--- config.mk ---
export PLATFORM = asap7
export DESIGN_NAME = pdm_serializer_flat
export DESIGN_NICKNAME = d
export VERILOG_FILES = /design/src/rtl/pdm_serializer_if.sv /design/src/rtl/pdm_serializer.sv /design/src/flat_wrapper.sv
export SDC_FILE = /design/constraint.sdc
export NUM_CORES = 1
export LEC_CHECK = 0
export BUFFER_PORTS_ARGS = -buffer_cell BUFx3_ASAP7_75t_R
export CAP_MARGIN = 20
export CORE_MARGIN = 1.5
export CORE_UTILIZATION = 58
export CORNER = WC
export DETAILED_ROUTE_END_ITERATION = 8
export PLACE_DENSITY = 0.81
export SLEW_MARGIN = 20
export SYNTH_ARGS = -nofsm -noshare
export SYNTH_HDL_FRONTEND = slang
export SYNTH_SLANG_ARGS = --single-unit
--- constraint.sdc ---
# times in ps, capacitances in fF
create_clock -name clock_i -period 590 [get_ports clock_i]
set_input_delay 59 -clock clock_i [delete_from_list [all_inputs] [get_ports clock_i]]
set_output_delay 59 -clock clock_i [all_outputs]
set_load 5 [all_outputs]
--- src/rtl/pdm_serializer_if.sv ---
// pdm_serializer_if: playback controller <-> serializer link
//   master (controller): drives enable, sample_in; observes audio_pwm, audio_sd, done, busy
//   slave (serializer):  the reverse
interface pdm_serializer_if #(parameter int WORD_BITS = 16);
  logic                 enable;
  logic [WORD_BITS-1:0] sample_in;
  logic                 audio_pwm;
  logic                 audio_sd;
  logic                 done;
  logic                 busy;
  modport master(output enable, sample_in, input audio_pwm, audio_sd, done, busy);
  modport slave(input enable, sample_in, output audio_pwm, audio_sd, done, busy);
endinterface

--- src/rtl/pdm_serializer.sv ---
// pdm_serializer: shifts memory words out MSB first, one bit per CLK_DIV clocks
//   clock_i, reset_i (async, active high)
//   bus.enable, bus.sample_in in; bus.audio_pwm, bus.audio_sd, bus.done, bus.busy out
module pdm_serializer #(
  parameter int CLK_DIV   = 100,
  parameter int WORD_BITS = 16
) (
  input logic              clock_i,
  input logic              reset_i,
  pdm_serializer_if.slave  bus
);
  localparam int DW = CLK_DIV > 1 ? $clog2(CLK_DIV) : 1;
  localparam int BW = $clog2(WORD_BITS);
  typedef enum logic {IDLE, SHIFT} state_e;
  state_e               state_q;
  logic [WORD_BITS-1:0] shift_q;
  logic [DW-1:0]        div_q;
  logic [BW-1:0]        bit_cnt_q;
  logic                 done_q;
  logic                 tick, last, load;
  assign tick = div_q == DW'(CLK_DIV - 1);
  assign last = bit_cnt_q == BW'(WORD_BITS - 1);
  // a new word enters from IDLE or back-to-back at the word boundary
  assign load = bus.enable && (state_q == IDLE || (tick && last));
  always_ff @(posedge clock_i or posedge reset_i)
    if (reset_i) begin
      state_q   <= IDLE;
      shift_q   <= '0;
      div_q     <= '0;
      bit_cnt_q <= '0;
      done_q    <= 1'b0;
    end else begin
      done_q <= load;
      if (load) begin
        state_q   <= SHIFT;
        shift_q   <= bus.sample_in;
        div_q     <= '0;
        bit_cnt_q <= '0;
      end else if (state_q == SHIFT) begin
        div_q <= tick ? '0 : div_q + 1'b1;
        if (tick && last) begin
          // clearing the shifter keeps audio_pwm low while idle
          state_q   <= IDLE;
          shift_q   <= '0;
          bit_cnt_q <= '0;
        end else if (tick) begin
          shift_q   <= {shift_q[WORD_BITS-2:0], 1'b0};
          bit_cnt_q <= bit_cnt_q + 1'b1;
        end
      end
    end
  assign bus.audio_pwm = shift_q[WORD_BITS-1];
  assign bus.audio_sd  = state_q == SHIFT;
  assign bus.busy      = state_q == SHIFT;
  assign bus.done      = done_q;
endmodule

--- src/flat_wrapper.sv ---
// flat-port wrapper written by rule: the top's interface ports become plain ports
module pdm_serializer_flat 
#(
  parameter int CLK_DIV   = 100,
  parameter int WORD_BITS = 16
)
  (clock_i, reset_i, bus_enable, bus_sample_in, bus_audio_pwm, bus_audio_sd, bus_done, bus_busy);
  pdm_serializer_if #(.WORD_BITS(WORD_BITS)) bus_i ();
  input logic clock_i;
  input logic reset_i;
  input wire logic [$bits(bus_i.enable)-1:0] bus_enable;
  input wire logic [$bits(bus_i.sample_in)-1:0] bus_sample_in;
  output wire logic [$bits(bus_i.audio_pwm)-1:0] bus_audio_pwm;
  output wire logic [$bits(bus_i.audio_sd)-1:0] bus_audio_sd;
  output wire logic [$bits(bus_i.done)-1:0] bus_done;
  output wire logic [$bits(bus_i.busy)-1:0] bus_busy;
  assign bus_i.enable = bus_enable;
  assign bus_i.sample_in = bus_sample_in;
  assign bus_audio_pwm = bus_i.audio_pwm;
  assign bus_audio_sd = bus_i.audio_sd;
  assign bus_done = bus_i.done;
  assign bus_busy = bus_i.busy;
  pdm_serializer #(.CLK_DIV(CLK_DIV), .WORD_BITS(WORD_BITS)) u_core (.clock_i(clock_i), .reset_i(reset_i), .bus(bus_i));
endmodule
==> run metrics, run 1 <==
non-filler cells, final=255; Post-CTS Setup Inserts=0; Max VDD drop=~1800 µV; Worst Skew=between 6 and 7 ps; critical path fanouts, max=15; clock share of power=17.1%; crit path time final=486 ps; hold_buf cts=0; Reg area=11.0 µm²; CTS tree=done; first-pass GRT wire length=between 700 and 800 µm; Internal Power=112 µW; power density over the cells=about 6000 nW/µm²; WL final=435 µm; post-synth top area share=47.0%; synth top area cells=DFFASRHQNx1 (47%), AND3x1 (6.7%), AND2x2 (6.4%), AO221x2 (5.5%), AO221x1 (4.4%); synth warn=1; crit path launch type=register; Slew headroom=31.2%; synthesized cell area=23.4 µm²; Unique masters post-synth=29; Core Area=39.2 µm²; Placed Cells=247; worst slack, placed=between 100 and 150 ps; Die Ht=between 9 and 10 µm; DRT iter0 DRCs=73; Arr. time, crit path=533 ps; Sink Count=29; Tot GR Track Use=6.23%; H-tree depth=2; FF+latch count, synth=29; n_diodes=0; footprint of the multi-input gates=10.3 µm²; Util after Layout=70.8%; clk buf depth=2; CTS buffer count=5; DIE AREA=87.4 µm²; post-CTS sizing=0; Final period util=82.3%; dpl cell area=27.1 µm²; pin count of the biggest net entering global routing=20; drt drc=0; Critical Path RT=638 ps; P&R area growth vs syn=18.8%; port bufs=22; WL M3=222 µm; filler instances=200; share of post-route cells with drive strength above 1=31.6%; sequential power share=45.5%; DR pass1 iterations=5; maxcap violations=0; Final Hold Violating Endpoints=0; CTS clk-pin slew, worst paths=42 ps; CTS root buf=BUFx2; most frequent cells in the layout=DFFASRHQNx1 (29), TIEHIx1 (29), INVx1 (23); Die Wd=about 9.3 µm; Net Switching=between 50 and 60 µW; TNS Setup=0 ps; sequential element share of the synthesized area=47.0%; RSZ-0062 raised after global routing=false; status=finished, final reports clean; syn_area_per_cell=0.147 µm²; setup ws final=about 100 ps; endpoints failing setup=0; Via-to-Cell Ratio=6.68; switching part of the total=32.3%; Gate power share=37.5%; Synth area leader=DFFASRHQNx1; Crit Path Category=reg -> reg; Critical Path End Type=register; Leakage=0.243 µW; detailed placer's ending HPWL=314 µm; worst hold path type=in -> reg; R2R depth=4; post-layout instance area=27.8 µm²; Skew-Pair Late Insertion Delay=74 ps; Final Max Tran Viols=0; hold path cells=2; I/O pin count=23; num rows=23; Highest Clock Rate=2060 MHz; post-route ant nets=0; GPL Wtd Cong=0.500; routed len/inst=1.71 µm; Initial Utilization=between 50% and 60%; final global-route overflow total=0; vias in the first global route=between 1500 and 2000; top sig layer=M5; Slew @ Worst Pin=220 ps; M2 Wirelength=approximately 150 µm; M4 wire len=43 µm; Final #Nets=227; DR vias=1704; Synth Instances=159
-- metal layers --
layer | vias up | GRT usage, %
M1 | 624 | -
M2 | 937 | 12.7
M3 | 127 | 12.9
M4 | 16 | 2.42
M5 | 0 | 2.37
M6 | 0 | 0
M7 | - | 0
-- state kept, by name, indices dropped and copies added, names as in the netlist --
| signal | count |
|---|---|
| u_core.bit_cnt_q | 4 |
| u_core.bus.audio_sd | 1 |
| u_core.bus.done | 1 |
| u_core.div_q | 7 |
| u_core.shift_q | 16 |
-- logic make-up (layout without fill, tap and decap cells) --
group / count (synthesis) / count (layout) / synth area share, %
buffers and inverters: 34 / 56 / 8.67
and+or+nand+nor: 62 / 62 / 24.3
xor gates and xnor gates: 3 / 3 / 2.06
other: 1 / 29 / 0.187
DFF: 29 / 29 / 47.0
AOI/OAI and AO/OA: 30 / 30 / 17.8
-- through the flow --
step | hold WS (ps) | total power (µW)
after floorplan | 65.6 | 130
after global placement | 92.8 | 136
after detailed placement | 93.5 | 138
after CTS | 6.31 | 166
after global routing | 1.59 | 172
final | 7.24 | 166
-- path summary, 6_finish.rpt --
kind	start	to	slack [ps]
min in group asynchronous	reset_i	u_core.shift_q[15]	31
worst min register to register	u_core.shift_q[0]	u_core.shift_q[0]	106
worst min-delay path	bus_sample_in[0]	u_core.shift_q[0]	7
worst max register to register	u_core.div_q[1]	u_core.shift_q[9]	104
max in group asynchronous	reset_i	u_core.shift_q[10]	405
worst max-delay path	u_core.div_q[1]	u_core.shift_q[9]	104
-- cell type report --
cell class	count	area share [%]
sequential	29	39.6
inverter	24	3.94
timing repair buffer	24	7.45
tie	29	4.57
multi-input combinational	95	37.2
tap	46	4.83
clock inverter	1	0.262
clock buffer	7	2.20
-- cell usage after synthesis (all sizes together) --
cell type  number
AO221          15
OR3             8
AO211           1
AND3           18
INV            24
BUF            10
OR4             3
NOR2            2
NAND3           1
AO21            4
OR2             3
AND4            2
XNOR2           1
AND2           17
AO32            1
AOI21           1
OR5             4
NAND2           4
TIEHI           1
DFFASRHQN      29
AOI211          1
OAI21           6
OAI22           1
XOR2            2
-- power by group through the flow --
stage / registers (µW) / clock network, µW / logic [µW]
detailed placement: 76.6 / 0 / 61.7
global placement: 76.1 / 0 / 60.3
CTS: 75.6 / 28.6 / 62.1
floorplan: 74.7 / 0 / 55.1
global route: 76.6 / 30.5 / 64.9
finish: 75.6 / 28.4 / 62.4
-- critical path, stage by stage, from the launching register on --
cell and delay [ps]:
DFFASRHQNx1 120, OR3x1 65, OR4x1 100, NOR2x1 90
AO221x2 84
Power figures use the tool's default switching activity.
==> run 2: changes to the inputs <==
--- a/config.mk
+++ b/config.mk
@@ -8,10 +8,10 @@
 export BUFFER_PORTS_ARGS = -buffer_cell BUFx3_ASAP7_75t_R
 export CAP_MARGIN = 20
 export CORE_MARGIN = 1.5
-export CORE_UTILIZATION = 58
+export CORE_UTILIZATION = 52
 export CORNER = WC
 export DETAILED_ROUTE_END_ITERATION = 8
-export PLACE_DENSITY = 0.81
+export PLACE_DENSITY = 0.77
 export SLEW_MARGIN = 20
 export SYNTH_ARGS = -nofsm -noshare
 export SYNTH_HDL_FRONTEND = slang
==> constraint.sdc (replaced) <==
# times in ps, capacitances in fF
create_clock -name clock_i -period 413 [get_ports clock_i]
set_input_delay 41.3 -clock clock_i [delete_from_list [all_inputs] [get_ports clock_i]]
set_output_delay 41.3 -clock clock_i [all_outputs]
set_load 5 [all_outputs]
==> run 2 against run 1 <==
  * The run now ends with negative setup slack unresolved
  * Register-to-register slack lost 100 ps
  * Cell count grew 15%
  * Global-route usage is essentially flat
  * Clock skew grew 0.63 ps
  * Clock-buffer cell count grew 1
  * Largest power group is now combinational logic
==> run metrics, run 2 (synthesized netlist as in run 1, its figures left out) <==
status=finished with violations; violated checks=negative setup slack; DRT iter0 DRCs=32; port bufs=22; vias in the first global route=roughly 1800; post-layout instance area=30.9 µm²; Arr. time, crit path=460 ps; Die Ht=around 9.7 µm; filler instances=230; Skew-Pair Late Insertion Delay=approximately 75 ps; RSZ-0062 raised after global routing=true; I/O pin count=23; Die Wd=9.71 µm; Sink Count=29; n_diodes=0; pin count of the biggest net entering global routing=20; M4 wire len=46 µm; detailed placer's ending HPWL=between 300 and 400 µm; Highest Clock Rate=2420 MHz; setup ws final=-0.181 ps; Slew headroom=between 40% and 50%; P&R area growth vs syn=32.0%; DR pass1 iterations=4; Critical Path End Type=register; Top reg by flops=u_core.shift_q; H-tree depth=2; routed len/inst=1.66 µm; crit path launch type=register; DR vias=1842; DIE AREA=94.2 µm²; hold_sp=bus_sample_in[12]; CTS tree=done; Initial Utilization=about 54%; Via-to-Cell Ratio=6.27; hold path cells=2; Max VDD drop=1850 µV; Reg-to-Reg Start=u_core.bit_cnt_q[2]; Final #Nets=~260; R2R depth=5; commonest non-fill, non-tap cell in the layout=BUFx2; most frequent cells in the layout=BUFx2 (42), DFFASRHQNx1 (29), TIEHIx1 (29); post-route ant nets=0; critical path fanouts, max=18; footprint of the multi-input gates=10.4 µm²; CTS buffer count=5; Final Max Tran Viols=0; Placed Cells=267; Final Hold Violating Endpoints=0; Worst R2R Setup Slack=-0.2 ps; Leakage=0.296 µW; WL final=between 400 and 500 µm; Core Area=43.0 µm²; Worst Skew=7.57 ps; non-filler cells, final=just under 300; RR Endpoint=u_core.shift_q[7]; Critical Path RT=460 ps; Hold EP=u_core.shift_q[12]; maxcap violations=0; CTS clk-pin slew, worst paths=43 ps; clk buf depth=2; M2 Wirelength=166 µm; power density over the cells=8490 nW/µm²; WL M3=257 µm; GPL Wtd Cong=approximately 0.52; drt drc=0; Reg area=11.0 µm²; share of post-route cells with drive strength above 1=between 40% and 50%; final global-route overflow total=0; top flop regs=u_core.shift_q (16), u_core.div_q (7), u_core.bit_cnt_q (4); Hold Worst Slack=6.00 ps; worst hold path type=in -> reg; CTS root buf=BUFx2; Tot GR Track Use=6.26%; Largest register FFs=16; endpoints failing setup=2; Final period util=100%; num rows=24; Slew @ Worst Pin=174 ps; crit path time final=413 ps; dpl cell area=28.5 µm²; first-pass GRT wire length=791 µm; Crit Path Category=reg -> reg
run 2: cell type report:
class                           instances  area share, %
Clock buffer                            8           2.98
Inverter                               24           3.59
Tap cell                               48           4.53
Sequential cell                        29           35.6
Tie cell                               29           4.11
Timing Repair Buffer                   61           15.5
Multi-Input combinational cell         95           33.6
run 2: how the worst max path moves through the flow:
stage,startpoint,endpoint,cells after the start
final,u_core.bit_cnt_q[2],u_core.shift_q[7],5
after global placement,u_core.div_q[0],u_core.shift_q[9],4
after CTS,u_core.bit_cnt_q[2],u_core.shift_q[12],5
after global routing,u_core.bit_cnt_q[2],u_core.shift_q[15],5
after detailed placement,u_core.div_q[0],u_core.shift_q[9],4
after floorplan,u_core.bit_cnt_q[0],u_core.shift_q[10],6
run 2: worst max-delay path: stages (launching register included):
cell,delay [ps]
DFFASRHQNx1,102
OR4x1,68
OR5x1,83
AO21x2,51
INVx5,26
AO221x1,50
run 2: per-stage QoR:
step	power, µW	utilization, %	setup WS [ps]	setup TNS [ps]
global placement	204	66.2	-4.93	-4.93
detailed placement	207	66.2	-16.4	-17.4
global route	271	71.7	-9.58	-112
finish	262	71.7	-0.181	-0.235
floorplan	186	-	-43.4	-480
CTS	260	70.2	0.414	0
run 2: layer usage:
metal	GRT usage [%]	part of all wire [%]
M5	2.26	3.7
M7	0	0
M6	0	0
M2	13.1	34
M3	12.8	53
M4	2.35	9.4
run 2: power by group:
| part | switching, µW | internal, µW | total [µW] |
|---|---|---|---|
| registers | 10.7 | 88.6 | 99.3 |
| logic | 47.3 | 62.8 | 110 |
| clock network | 22.3 | 30.2 | 52.5 |
run 2: timing repair:
item | in CTS | in global routing
hold buffers | 10 | 7
endpoints found under the hold margin | 13 | 7
resized for setup | 1 | 1
endpoints found under the setup margin | 9 | 16
setup buffers | 0 | 2
